## config.mk

```make
export PLATFORM = asap7
export DESIGN_NAME = clock_display_scan
export DESIGN_NICKNAME = d
export VERILOG_FILES = /design/src/rtl/clock_display_scan.sv
export SDC_FILE = /design/constraint.sdc
export NUM_CORES = 1
export LEC_CHECK = 0
export BUFFER_PORTS_ARGS = -buffer_cell BUFx4_ASAP7_75t_R
export CORE_MARGIN = 2.5
export CORE_UTILIZATION = 63
export CORNER = TC
export CTS_CLUSTER_SIZE = 8
export DETAILED_ROUTE_END_ITERATION = 8
export GPL_ROUTABILITY_DRIVEN = 0
export PLACE_DENSITY = 0.85
export SLEW_MARGIN = 20
export SYNTH_ARGS = -nofsm -noshare
export SYNTH_HDL_FRONTEND = slang
export SYNTH_SLANG_ARGS = --single-unit
```

## constraint.sdc

```tcl
# times in ps, capacitances in fF
create_clock -name clk -period 580 [get_ports clk]
set_input_delay 116 -clock clk [delete_from_list [all_inputs] [get_ports clk]]
set_output_delay 116 -clock clk [all_outputs]
set_load 2 [all_outputs]
```

## src/rtl/clock_display_scan.sv

```systemverilog
// Four-digit multiplexed seven-segment scanner with per-frame digit snapshot and blinking colon.
// Optional LEADING_ZERO_BLANK_EN: darken the hr_tens slot when its snapshot is 0.
module clock_display_scan #(
  parameter int unsigned SCAN_DIV     = 50000,
  parameter int unsigned GUARD        = 2,
  parameter int unsigned BLINK_FRAMES = 250
) (
  input  logic       clk,
  input  logic       rst_n,
  input  logic [3:0] min_ones,
  input  logic [3:0] min_tens,
  input  logic [3:0] hr_ones,
  input  logic [3:0] hr_tens,
  input  logic       blank,
  output logic [6:0] seg_n,
  output logic [3:0] an_n,
  output logic       dp_n
);

  localparam int unsigned DIV_W = (SCAN_DIV > 1) ? $clog2(SCAN_DIV) : 1;
  localparam int unsigned FRM_W = (BLINK_FRAMES > 1) ? $clog2(BLINK_FRAMES) : 1;
  localparam logic [DIV_W-1:0] DIV_LAST = DIV_W'(SCAN_DIV - 1);
  localparam logic [DIV_W-1:0] GUARD_V  = DIV_W'(GUARD);
  localparam logic [FRM_W-1:0] FRM_LAST = FRM_W'(BLINK_FRAMES - 1);

  logic [DIV_W-1:0] div_q, div_d;
  logic [1:0]       idx_q, idx_d;
  logic [FRM_W-1:0] frm_q, frm_d;
  logic             colon_q, colon_d;
  logic [3:0]       mo_q, mo_d, mt_q, mt_d, ho_q, ho_d, ht_q, ht_d;
  logic [6:0]       seg_q, seg_d;
  logic [3:0]       an_q, an_d;
  logic             dp_q, dp_d;

  logic       tick;
  logic       frame_end;
  logic       dark;
  logic [3:0] digit;
  logic [6:0] glyph;

  always_comb begin
    tick      = (div_q == DIV_LAST);
    frame_end = tick && (idx_q == 2'd3);

    div_d   = tick ? '0 : div_q + DIV_W'(1);
    idx_d   = tick ? idx_q + 2'd1 : idx_q;
    frm_d   = frm_q;
    colon_d = colon_q;
    mo_d    = mo_q;
    mt_d    = mt_q;
    ho_d    = ho_q;
    ht_d    = ht_q;

    // All four digits captured on the same edge so a frame never shows a torn time.
    if (frame_end) begin
      mo_d = min_ones;
      mt_d = min_tens;
      ho_d = hr_ones;
      ht_d = hr_tens;
      if (frm_q == FRM_LAST) begin
        frm_d   = '0;
        colon_d = ~colon_q;
      end else begin
        frm_d = frm_q + FRM_W'(1);
      end
    end

    case (idx_q)
      2'd0:    digit = mo_q;
      2'd1:    digit = mt_q;
      2'd2:    digit = ho_q;
      default: digit = ht_q;
    endcase

    case (digit)
      4'd0:    glyph = 7'h40;
      4'd1:    glyph = 7'h79;
      4'd2:    glyph = 7'h24;
      4'd3:    glyph = 7'h30;
      4'd4:    glyph = 7'h19;
      4'd5:    glyph = 7'h12;
      4'd6:    glyph = 7'h02;
      4'd7:    glyph = 7'h78;
      4'd8:    glyph = 7'h00;
      4'd9:    glyph = 7'h10;
      default: glyph = 7'h3F;
    endcase

    dark = (div_q < GUARD_V) || blank;
`ifdef LEADING_ZERO_BLANK_EN
    if ((idx_q == 2'd3) && (ht_q == 4'd0)) dark = 1'b1;
`else
`endif

    an_d  = dark ? '1 : ~(4'b0001 << idx_q);
    seg_d = dark ? '1 : glyph;
    dp_d  = ~(!dark && (idx_q == 2'd2) && colon_q);
  end

  always_ff @(posedge clk or negedge rst_n) begin
    if (!rst_n) begin
      div_q   <= '0;
      idx_q   <= '0;
      frm_q   <= '0;
      colon_q <= 1'b0;
      mo_q    <= '0;
      mt_q    <= '0;
      ho_q    <= '0;
      ht_q    <= '0;
      seg_q   <= '1;
      an_q    <= '1;
      dp_q    <= 1'b1;
    end else begin
      div_q   <= div_d;
      idx_q   <= idx_d;
      frm_q   <= frm_d;
      colon_q <= colon_d;
      mo_q    <= mo_d;
      mt_q    <= mt_d;
      ho_q    <= ho_d;
      ht_q    <= ht_d;
      seg_q   <= seg_d;
      an_q    <= an_d;
      dp_q    <= dp_d;
    end
  end

  assign seg_n = seg_q;
  assign an_n  = an_q;
  assign dp_n  = dp_q;

endmodule

```

* Yosys cells after proc, flatten, opt, wreduce, memory -nomap -nowiden
Memories as Yosys holds them, arrays and structs flattened.
Index checks and enable logic that the tools add are counted.
** Storage, ports and cells
- Register bits after elaboration :: 55
- Bits in read-only memories :: 112
- Input port bits :: 19
- Logic and storage cells :: 37
- Memories kept :: 1
** Memories
- (no name shown) :: words 16, width 7, rd ports 1, clocked after memory_dff 0, wr ports 0, RTL line 75 : case (digit)
** Cells by class
- $add $sub $neg :: 3
- Order comparisons :: 1
- Equal/unequal tests :: 5
- Shift operators :: 1
- Multiplexer cells :: 5
- Bitwise gates (word level) :: 3
- Reductions and logical operators :: 7
** Operators by type and width (number)
- $add A16 B1 Y16 const B :: 1
- $eq A16 B16 Y1 const B :: 1
- $lt A16 B2 Y1 const B :: 1
- $mux W16 :: 1
- $pmux W4 S3 :: 1
- $add A8 B1 Y8 const B :: 1
- $eq A8 B8 Y1 const B :: 1
- $mux W8 :: 1
- $mux W7 :: 1
- $eq A2 B2 Y1 const B :: 2
- $mux W4 :: 1
- $not A4 Y4 :: 1
- $shl A1 B2 Y4 const A :: 1
- $logic_and A1 B1 Y1 :: 3
- $add A2 B1 Y2 const B :: 1
- $eq A2 B1 Y1 const B :: 1
- $logic_not A2 Y1 :: 1
- $not A1 Y1 :: 2
- $reduce_and A2 Y1 :: 1
- $logic_not A1 Y1 :: 1
- $logic_or A1 B1 Y1 :: 1

* Longest topological paths before layout
Gate-level depths: netlist of the first run.
- Word-level depth :: 6
- Mapped depth :: 7
- Depth with buffers taken out :: 5

* Worst setup path before layout of the first run
OpenSTA, ideal clock, no wires.
- Kind :: flip-flop to flip-flop
- Start point :: register div_q[0]
- End point :: register div_q[12]
- Arrival time :: 302.4 ps
- Setup slack :: 258.7 ps
- Cell stages (with the launch flop) :: 6
- Path buffers :: 0
- Period minus slack after synthesis :: 321.3 ps
- Cells stage by stage :: DFFASRHQNx1 OR5x1 OR4x1 OR3x1 OR3x1 XOR2x2
** Between the ends
- Word-level cells in the longest chain between the ends :: 2
- Elaborated cells on any way between the ends :: 3
- Those cells by class :: add/sub: 1; eq/ne: 1; mux: 1
** RTL lines
- start, declared :: RTL line 26 : logic [DIV_W-1:0] div_q, div_d;
- start signal, assigned :: RTL line 114 : div_q <= div_d;
- $add A16 B1 Y16 or $eq A16 B16 Y1 (tied branches) :: RTL line 45, 42
- $mux W16 * :: RTL line 45 : div_d = tick ? '0 : div_q + DIV_W'(1);
- net div_d[12] :: RTL line 26
Mark *: on every way through the listed nets, which the timed path passes. The rest lies on a longest branch.
A chain may end at the register's enable or synchronous reset.

* Final worst setup path of the first run
- Start point :: register div_q[5]
- End point :: register frm_q[1]
** Between the ends
- Word-level cells in the longest chain between the ends :: 2
** RTL lines
- $eq A16 B16 Y1 :: RTL line 42 : tick = (div_q == DIV_LAST);
- $logic_and A1 B1 Y1 :: RTL line 43 : frame_end = tick && (idx_q == 2'd3);
- end signal, assigned :: RTL line 116 : frm_q <= frm_d;
- end, declared :: RTL line 28 : logic [FRM_W-1:0] frm_q, frm_d;
Every way passes these cells.

==> metrics.txt, run 1 <==
# TYPE chip_impl_metric gauge
chip_impl_info{name="status",value="complete, no violations"} 1
chip_impl_metric{name="m4_usage",unit="%"} 1.68
chip_impl_metric{name="numPortBuffers",unit=""} 30
chip_impl_metric{name="fin_setup_tns",unit="ps"} 0
chip_impl_metric{name="total_power",unit="µW"} 133
chip_impl_info{name="yosys.cell_count.top_type",value="DFFASRHQNx1"} 1
chip_impl_metric{name="cts_max_path_buffers",unit=""} 2
chip_impl_metric{name="post_synth_num_cell_types",unit=""} 24
chip_impl_metric{name="crit_path_max_fanout",unit=""} 14
chip_impl_metric{name="dr_total_vias",unit=""} 2607
chip_impl_metric{name="drv.max_cap_violation_count",unit=""} 0
chip_impl_metric{name="min_period",unit="ps"} 386
chip_impl_info{name="grt-busiest-layer",value="M2"} 1
chip_impl_metric{name="postSynth.asyncResetShare",unit="%"} 100
chip_impl_metric{name="fill_cells",unit=""} 300
chip_impl_metric{name="ys_ff_latch",unit=""} 55
chip_impl_metric{name="place_inst",unit=""} 385
chip_impl_metric{name="fp.dieArea",unit="µm²"} 167
chip_impl_metric{name="total_leakage_power",unit="nW"} 35.8
chip_impl_metric{name="critical_path_arrival",unit="ps"} 423
chip_impl_metric{name="hpwlAfterDp",unit="µm"} 512
chip_impl_metric{name="worst_slew_pin_slew",unit="ps"} 137
chip_impl_metric{name="final_max_slew_viol_count",unit=""} 0
chip_impl_info{name="postSynth.topFlopCell",value="DFFASRHQNx1"} 1
chip_impl_info{name="crit_path_top_delay_cell",value="DFFASRHQNx1"} 1
chip_impl_metric{name="routed_wl",unit="µm"} 685
chip_impl_metric{name="layout-area-overhead-vs-synth",unit="%"} 18.8
chip_impl_metric{name="hold_violations",unit=""} 0
chip_impl_metric{name="avgViaCountPerCell",unit=""} 6.60
chip_impl_metric{name="postSynthCellCount",unit=""} 254
chip_impl_metric{name="dpl_worst_slack",unit="ps"} 197
chip_impl_info{name="hold_path_class",value="reg2reg"} 1
chip_impl_metric{name="grt_pass1_vias",unit=""} 2214
chip_impl_info{name="timing_worst_setup_path_type",value="reg2reg"} 1
chip_impl_metric{name="grt_start_max_net_pins",unit=""} 56
chip_impl_metric{name="floorplan.core_area",unit="µm²"} 59.2
chip_impl_metric{name="post_cts_hold_buffer_count",unit=""} 0
chip_impl_metric{name="peakVddDrop",unit="µV"} 1090
chip_impl_info{name="cells_along_the_critical_path",value="AND4x1 -> AND4x1 -> NAND3x1 -> BUFx6f -> BUFx6f -> OR4x1 -> OAI21x1"} 1
chip_impl_metric{name="synthesis.area",unit="µm²"} 39.4
chip_impl_metric{name="final_cells",unit=""} 395
chip_impl_metric{name="clk_pin_slew",unit="ps"} 48
chip_impl_metric{name="finalCritPeriodShare",unit="%"} 66.5
chip_impl_metric{name="grt_use_total",unit="%"} 4.92
chip_impl_metric{name="use_m3",unit="%"} 9.25
chip_impl_info{name="clock-root-buffer",value="BUFx2"} 1
chip_impl_metric{name="fin_ws",unit="ps"} 194
chip_impl_info{name="rsz0062_at_grt",value="false"} 1
chip_impl_info{name="setup.worst_path.end_class",value="register"} 1
chip_impl_metric{name="die_width",unit="µm"} 12.9
chip_impl_metric{name="power_per_cell_area",unit="mW/mm²"} 2830
chip_impl_metric{name="floorplan.initialDensity",unit="%"} 66.6
chip_impl_metric{name="required",unit="ps"} 618
chip_impl_metric{name="die_height",unit="µm"} 12.9
chip_impl_metric{name="detail_route.drc_violations",unit=""} 0
chip_impl_metric{name="boundaryPins",unit=""} 31
chip_impl_metric{name="num_antenna_cells",unit=""} 0
chip_impl_metric{name="synth_sequential_area_ratio",unit="%"} 52.9
chip_impl_metric{name="footprint_of_the_multi_input_gates",unit="µm²"} 16.6
chip_impl_metric{name="fin_worst_skew",unit="ps"} 7.75
chip_impl_metric{name="drive_above_1_share",unit="%"} 25.4
chip_impl_info{name="synthTopCellsByArea",value="DFFASRHQNx1 53%, NAND2x1 5.5%, AO21x1 3.3%, OAI21x1 3.3%, XOR2x2 3.3%"} 1
chip_impl_metric{name="grt_first_pass_wirelength",unit="µm"} 1080
chip_impl_metric{name="netlist.area_leader.share",unit="%"} 52.9
chip_impl_metric{name="final-setup-viol-count",unit=""} 0
chip_impl_metric{name="groute.layer.m2.usage",unit="%"} 11.6
chip_impl_metric{name="cts_resized",unit=""} 0
chip_impl_info{name="clock_tree_from_tritoncts",value="done"} 1
chip_impl_metric{name="detail-route-antenna-nets",unit=""} 0
chip_impl_metric{name="final_design_area_no_fill",unit="µm²"} 46.9
chip_impl_metric{name="setup_repair_bufs_after_cts",unit=""} 0
chip_impl_metric{name="max-slew-margin-rel",unit="%"} 57.1
chip_impl_metric{name="post_drt_wl_per_cell",unit="µm"} 1.73
chip_impl_metric{name="insertion_delay",unit="ps"} 59
chip_impl_metric{name="cts-buffers-inserted",unit=""} 5
chip_impl_metric{name="synth.avg_cell_area",unit="µm²"} 0.155
chip_impl_metric{name="final-seq-area",unit="µm²"} 20.8
chip_impl_metric{name="rows",unit=""} 28
chip_impl_metric{name="initial_drc_count",unit=""} 137
chip_impl_info{name="synth_common_cells",value="55 x DFFASRHQNx1, 28 x INVx1, 25 x NAND2x1"} 1
chip_impl_metric{name="placed_area",unit="µm²"} 45.9
chip_impl_metric{name="worst_path_largest_cell_delay",unit="ps"} 86
chip_impl_metric{name="tritoncts_num_sinks",unit=""} 55
chip_impl_metric{name="yosys_warns",unit=""} 1
chip_impl_metric{name="maxClockFrequency",unit="MHz"} 2590
chip_impl_metric{name="fin_nets",unit=""} 357
chip_impl_info{name="yosysTopAreaCell",value="DFFASRHQNx1"} 1
chip_impl_metric{name="tritonroute_pass_1_iters",unit=""} 3
chip_impl_metric{name="grt_overflow",unit=""} 0
chip_impl_metric{name="h-tree-depth",unit=""} 2
chip_impl_info{name="setup_crit_start_kind",value="register"} 1
[power breakdown]
group	switching, mW	internal, mW
Combinational	0.00661	0.00454
Clock	0.0328	0.0194
Sequential	0.000198	0.0689
[cell usage in the layout, fill, tap and decap left out, drive strengths merged, types with 13 or more instances in the layout]
cell type  count
NAND2         25
DFFASRHQN     55
TIEHI         55
INV           28
AO21          15
BUF           41
OR3           13
[logic make-up after synthesis]
group	count (synthesis)	share of synthesized area, %
other	1	0.111
XOR/XNOR	14	5.69
AND/OR/NAND/NOR	95	22.4
buffers and inverters	38	4.95
flip-flops	55	52.9
AO/OA/AOI/OAI	51	13.9
[flip-flops by register name, indices dropped and copies added, names as in the netlist]
signal and cells:
idx_q 2, div_q 16, seg_n 7, colon_q 1
dp_n 1, mt_q 4, frm_q 8, mo_q 4
ht_q 4, ho_q 4, an_n 4
[layout make-up]
type / instances / share of cell area (%)
clock buffer: 8 / 1.52
inverter: 28 / 2.61
multi-input combinational: 160 / 35.4
sequential: 55 / 44.5
tap: 56 / 3.48
tie: 55 / 5.13
timing repair buffer: 33 / 7.34
[routing by layer]
| layer | vias to the layer above | wire length (µm) |
|---|---|---|
| M7 | - | 0 |
| M5 | 0 | 25 |
| M4 | 25 | 60 |
| M6 | 0 | 0 |
| M3 | 147 | 330 |
| M1 | 984 | - |
| M2 | 1451 | 268 |
[per-stage QoR]
stage	hold WS [ps]	utilization [%]
2_1_floorplan	59.6	-
4_1_cts	62.9	78.7
3_5_place_dp	63.5	77.5
5_1_grt	65.8	79.2
3_3_place_gp	62.0	77.5
6_report	63.5	79.2
[final timing paths]
path / from / end / slack (ps) / cells past startpoint
worst max-delay path: div_q[5]$_DFF_PN0_ / frm_q[1]$_DFFE_PN0P_ / 194 / 7
worst min-delay path: div_q[0]$_DFF_PN0_ / div_q[0]$_DFF_PN0_ / 63 / 0
worst max register to register: div_q[5]$_DFF_PN0_ / frm_q[1]$_DFFE_PN0P_ / 194 / 7
worst min register to register: div_q[0]$_DFF_PN0_ / div_q[0]$_DFF_PN0_ / 63 / 0
max in group asynchronous: rst_n / dp_n$_DFF_PN1_ / 435 / 1
min in group asynchronous: rst_n / div_q[1]$_DFF_PN0_ / 81 / 1
[critical path: cells and delay by family (launching register included)]
kind	cells	cell delay (ps)
simple gates	4	198
flops	1	86
buf+inv	2	63
compound gates	1	11
Power figures use the tool's default switching activity.
==> inputs of run 2 (changes only) <==
--- a/config.mk
+++ b/config.mk
@@ -5,14 +5,15 @@
 export SDC_FILE = /design/constraint.sdc
 export NUM_CORES = 1
 export LEC_CHECK = 0
+export ABC_AREA = 1
 export BUFFER_PORTS_ARGS = -buffer_cell BUFx4_ASAP7_75t_R
 export CORE_MARGIN = 2.5
-export CORE_UTILIZATION = 63
+export CORE_UTILIZATION = 54
 export CORNER = TC
 export CTS_CLUSTER_SIZE = 8
 export DETAILED_ROUTE_END_ITERATION = 8
 export GPL_ROUTABILITY_DRIVEN = 0
-export PLACE_DENSITY = 0.85
+export PLACE_DENSITY = 0.77
 export SLEW_MARGIN = 20
 export SYNTH_ARGS = -nofsm -noshare
 export SYNTH_HDL_FRONTEND = slang
==> constraint.sdc (replaced) <==
# times in ps, capacitances in fF
create_clock -name clk -period 310 [get_ports clk]
set_input_delay 62 -clock clk [delete_from_list [all_inputs] [get_ports clk]]
set_output_delay 62 -clock clk [all_outputs]
set_load 2 [all_outputs]
==> run 2 against run 1 <==
Hold slack lost 50 ps. Worst setup slack lost 180 ps. Final cell count is 19% higher. Critical endpoint is now seg_n[0]$_DFF_PN1_.
==> metrics.txt, run 2 <==
# TYPE chip_impl_metric gauge
chip_impl_info{name="final_cell_mix",value="55 x NAND2x1, 55 x DFFASRHQNx1, 55 x TIEHIx1, 47 x INVx1, 39 x OAI21x1"} 1
chip_impl_info{name="postSynth.topFlopCell",value="DFFASRHQNx1"} 1
chip_impl_info{name="rr_endpoint",value="seg_n[0]$_DFF_PN1_"} 1
chip_impl_metric{name="floorplan.initialDensity",unit="%"} 55.7
chip_impl_metric{name="fin_nets",unit=""} 423
chip_impl_metric{name="numPortBuffers",unit=""} 30
chip_impl_info{name="clock-root-buffer",value="BUFx2"} 1
chip_impl_metric{name="yosys_warns",unit=""} 1
chip_impl_metric{name="final-setup-viol-count",unit=""} 0
chip_impl_metric{name="grt_overflow",unit=""} 0
chip_impl_metric{name="synth.avg_cell_area",unit="µm²"} 0.148
chip_impl_metric{name="grt_use_total",unit="%"} 4.53
chip_impl_metric{name="power_frac_seq",unit="%"} 54.7
chip_impl_metric{name="drive_above_1_share",unit="%"} 22.7
chip_impl_info{name="setup_crit_start_kind",value="register"} 1
chip_impl_metric{name="peakVddDrop",unit="µV"} 1980
chip_impl_metric{name="groute.layer.m2.usage",unit="%"} 10.4
chip_impl_metric{name="floorplan.core_area",unit="µm²"} 80.8
chip_impl_metric{name="reg2reg_slack",unit="ps"} 14
chip_impl_info{name="yosysTopAreaCell",value="DFFASRHQNx1"} 1
chip_impl_metric{name="postSynth.asyncResetShare",unit="%"} 100
chip_impl_metric{name="m4_usage",unit="%"} 1.46
chip_impl_metric{name="cts_max_path_buffers",unit=""} 2
chip_impl_metric{name="initial_drc_count",unit=""} 39
chip_impl_metric{name="fin_ws",unit="ps"} 14.3
chip_impl_metric{name="synthesis.area",unit="µm²"} 45.0
chip_impl_info{name="largest_register",value="div_q"} 1
chip_impl_metric{name="fin_setup_tns",unit="ps"} 0
chip_impl_metric{name="dr_total_vias",unit=""} 2723
chip_impl_metric{name="power_report.internal_total",unit="µW"} 194
chip_impl_metric{name="netlist.area_leader.share",unit="%"} 46.3
chip_impl_metric{name="layout-area-overhead-vs-synth",unit="%"} 18.9
chip_impl_metric{name="crit_path_max_fanout",unit=""} 6
chip_impl_metric{name="fin_worst_skew",unit="ps"} 7.02
chip_impl_metric{name="total_leakage_power",unit="nW"} 45.6
chip_impl_metric{name="reg2reg_depth",unit=""} 8
chip_impl_metric{name="routed_wl",unit="µm"} 697
chip_impl_metric{name="final_cells",unit=""} 471
chip_impl_metric{name="p_sw_share",unit="%"} 28.5
chip_impl_metric{name="drv.max_cap_violation_count",unit=""} 0
chip_impl_metric{name="postSynthCellCount",unit=""} 305
chip_impl_metric{name="detail-route-antenna-nets",unit=""} 0
chip_impl_info{name="status",value="complete, no violations"} 1
chip_impl_metric{name="required",unit="ps"} 350
chip_impl_metric{name="share_clk_of_total_power",unit="%"} 38.8
chip_impl_metric{name="min_period",unit="ps"} 296
chip_impl_info{name="synth_common_cells",value="55 x DFFASRHQNx1, 55 x NAND2x1, 47 x INVx1"} 1
chip_impl_metric{name="num_antenna_cells",unit=""} 0
chip_impl_metric{name="final_max_slew_viol_count",unit=""} 0
chip_impl_info{name="hold_path_class",value="in2async"} 1
chip_impl_metric{name="critical_path_arrival",unit="ps"} 336
chip_impl_metric{name="grt_start_max_net_pins",unit=""} 56
chip_impl_metric{name="detail_route.drc_violations",unit=""} 0
chip_impl_metric{name="dpl_worst_slack",unit="ps"} 12.8
chip_impl_metric{name="grt_pass1_vias",unit=""} 2573
chip_impl_metric{name="boundaryPins",unit=""} 31
chip_impl_metric{name="post_synth_num_cell_types",unit=""} 30
chip_impl_metric{name="use_m3",unit="%"} 8.72
chip_impl_metric{name="net-switching-power",unit="µW"} 77.4
chip_impl_metric{name="rows",unit=""} 33
chip_impl_metric{name="die_height",unit="µm"} 14.1
chip_impl_info{name="clock_tree_from_tritoncts",value="done"} 1
chip_impl_metric{name="ys_ff_latch",unit=""} 55
chip_impl_metric{name="place_inst",unit=""} 460
chip_impl_metric{name="hpwlAfterDp",unit="µm"} 563
chip_impl_info{name="setup.worst_path.end_class",value="register"} 1
chip_impl_metric{name="largest_reg_flops",unit=""} 16
chip_impl_info{name="r2r-start",value="idx_q[0]$_DFFE_PN0P_"} 1
chip_impl_metric{name="tritoncts_num_sinks",unit=""} 55
chip_impl_metric{name="die_width",unit="µm"} 14.1
chip_impl_metric{name="total_power",unit="µW"} 272
chip_impl_metric{name="tritonroute_pass_1_iters",unit=""} 2
chip_impl_metric{name="fill_cells",unit=""} 424
chip_impl_metric{name="grt_first_pass_wirelength",unit="µm"} 1200
chip_impl_metric{name="worst_slew_pin_slew",unit="ps"} 159
chip_impl_metric{name="cts-buffers-inserted",unit=""} 5
chip_impl_metric{name="post_drt_wl_per_cell",unit="µm"} 1.48
chip_impl_metric{name="finalCritPeriodShare",unit="%"} 95.4
chip_impl_metric{name="insertion_delay",unit="ps"} 60
chip_impl_info{name="rsz0062_at_grt",value="false"} 1
chip_impl_metric{name="synth_sequential_area_ratio",unit="%"} 46.3
chip_impl_info{name="grt-busiest-layer",value="M2"} 1
chip_impl_metric{name="final-seq-area",unit="µm²"} 20.8
chip_impl_metric{name="maxClockFrequency",unit="MHz"} 3380
chip_impl_metric{name="avgViaCountPerCell",unit=""} 5.78
chip_impl_metric{name="combinationalPowerShare",unit="%"} 6.5
chip_impl_metric{name="hold_violations",unit=""} 0
chip_impl_info{name="timing_worst_setup_path_type",value="reg2reg"} 1
chip_impl_metric{name="power_per_cell_area",unit="mW/mm²"} 5080
chip_impl_metric{name="footprint_of_the_multi_input_gates",unit="µm²"} 20.7
chip_impl_metric{name="finalCoreUtilization",unit="%"} 66.2
chip_impl_metric{name="clk_pin_slew",unit="ps"} 50
chip_impl_metric{name="fp.dieArea",unit="µm²"} 200
chip_impl_metric{name="h-tree-depth",unit=""} 2
chip_impl_metric{name="max-slew-margin-rel",unit="%"} 50.2
chip_impl_info{name="synthTopCellsByArea",value="DFFASRHQNx1 46%, NAND2x1 11%, OAI21x1 10%, NOR2x1 5.2%, INVx1 4.6%"} 1
chip_impl_metric{name="cts_resized",unit=""} 0
## run 2: cell types whose count changed after synthesis, sizes merged, moves of 5 or more
cell / previous run / this run
AND4: 11 / 4
AO21: 15 / 2
AOI21: 1 / 7
AOI22: 0 / 5
INV: 28 / 51
NAND2: 25 / 57
NOR2: 8 / 30
OA21: 11 / 3
OA211: 8 / 0
OAI21: 11 / 39
OR2: 8 / 3
OR3: 13 / 2
OR4: 11 / 0
## run 2: worst max-delay path: stages, from the launching register on
cell and delay (ps):
DFFASRHQNx1 97, BUFx6f 35, NAND2x2 16, OAI21x1 13
OAI21x1 34, INVx1 36, NOR2x1 18, OAI21x1 13
OAI21x1 13
## run 2: per-stage QoR
step           area [µm²]  hold slack (ps)
4_1_cts              53.2             19.9
3_3_place_gp         52.4             52.5
2_1_floorplan        47.4             35.3
3_5_place_dp         52.4             52.9
6_report             53.5             13.9
5_1_grt              53.5             14.2
## run 2: how the worst max path moves through the flow
stage                          from                    to  slack (ps)  cells past startpoint
2_1_floorplan    div_q[6]$_DFF_PN0_  frm_q[5]$_DFFE_PN0P_          39                      9
3_3_place_gp   idx_q[0]$_DFFE_PN0P_    seg_n[0]$_DFF_PN1_          20                      8
3_5_place_dp   idx_q[0]$_DFFE_PN0P_    seg_n[0]$_DFF_PN1_          13                      8
4_1_cts        idx_q[0]$_DFFE_PN0P_    seg_n[0]$_DFF_PN1_           7                      8
5_1_grt        idx_q[0]$_DFFE_PN0P_    seg_n[0]$_DFF_PN1_         0.3                      8
6_report       idx_q[0]$_DFFE_PN0P_    seg_n[0]$_DFF_PN1_          14                      8
## run 2: routing by layer
metal / vias up / wire [µm]
M4: 23 / 46
M5: 0 / 28
M7: - / 0
M6: 0 / 0
M1: 1086 / -
M2: 1519 / 280
M3: 95 / 341
## run 2: timing repair
action / CTS / global route
setup buffers: 0 / 3
setup endpoints to repair: 0 / 2
hold buffers: 0 / 0
## run 2: final cells by class
cell class	count	share of cell area (%)
tap	66	3.60
sequential	55	39.0
clock buffer	7	1.34
tie	55	4.50
multi-input combinational	191	38.8
timing repair buffer	45	8.39
inverter	51	4.28
clock inverter	1	0.164
## run 2: power by group through the flow
stage	registers [mW]	clock network [mW]	logic, mW
after floorplan	0.155	0	0.00582
after global placement	0.155	0	0.0176
after detailed placement	0.155	0	0.0177
after CTS	0.149	0.107	0.0177
after global routing	0.149	0.114	0.0191
final	0.149	0.106	0.0177
## run 2: kinds of logic after synthesis
group / synth area share [%]
AO/OA/AOI/OAI: 15.0
XOR/XNOR: 4.99
buffers and inverters: 7.49
flip-flops: 46.3
other: 0.0972
AND/OR/NAND/NOR: 26.1
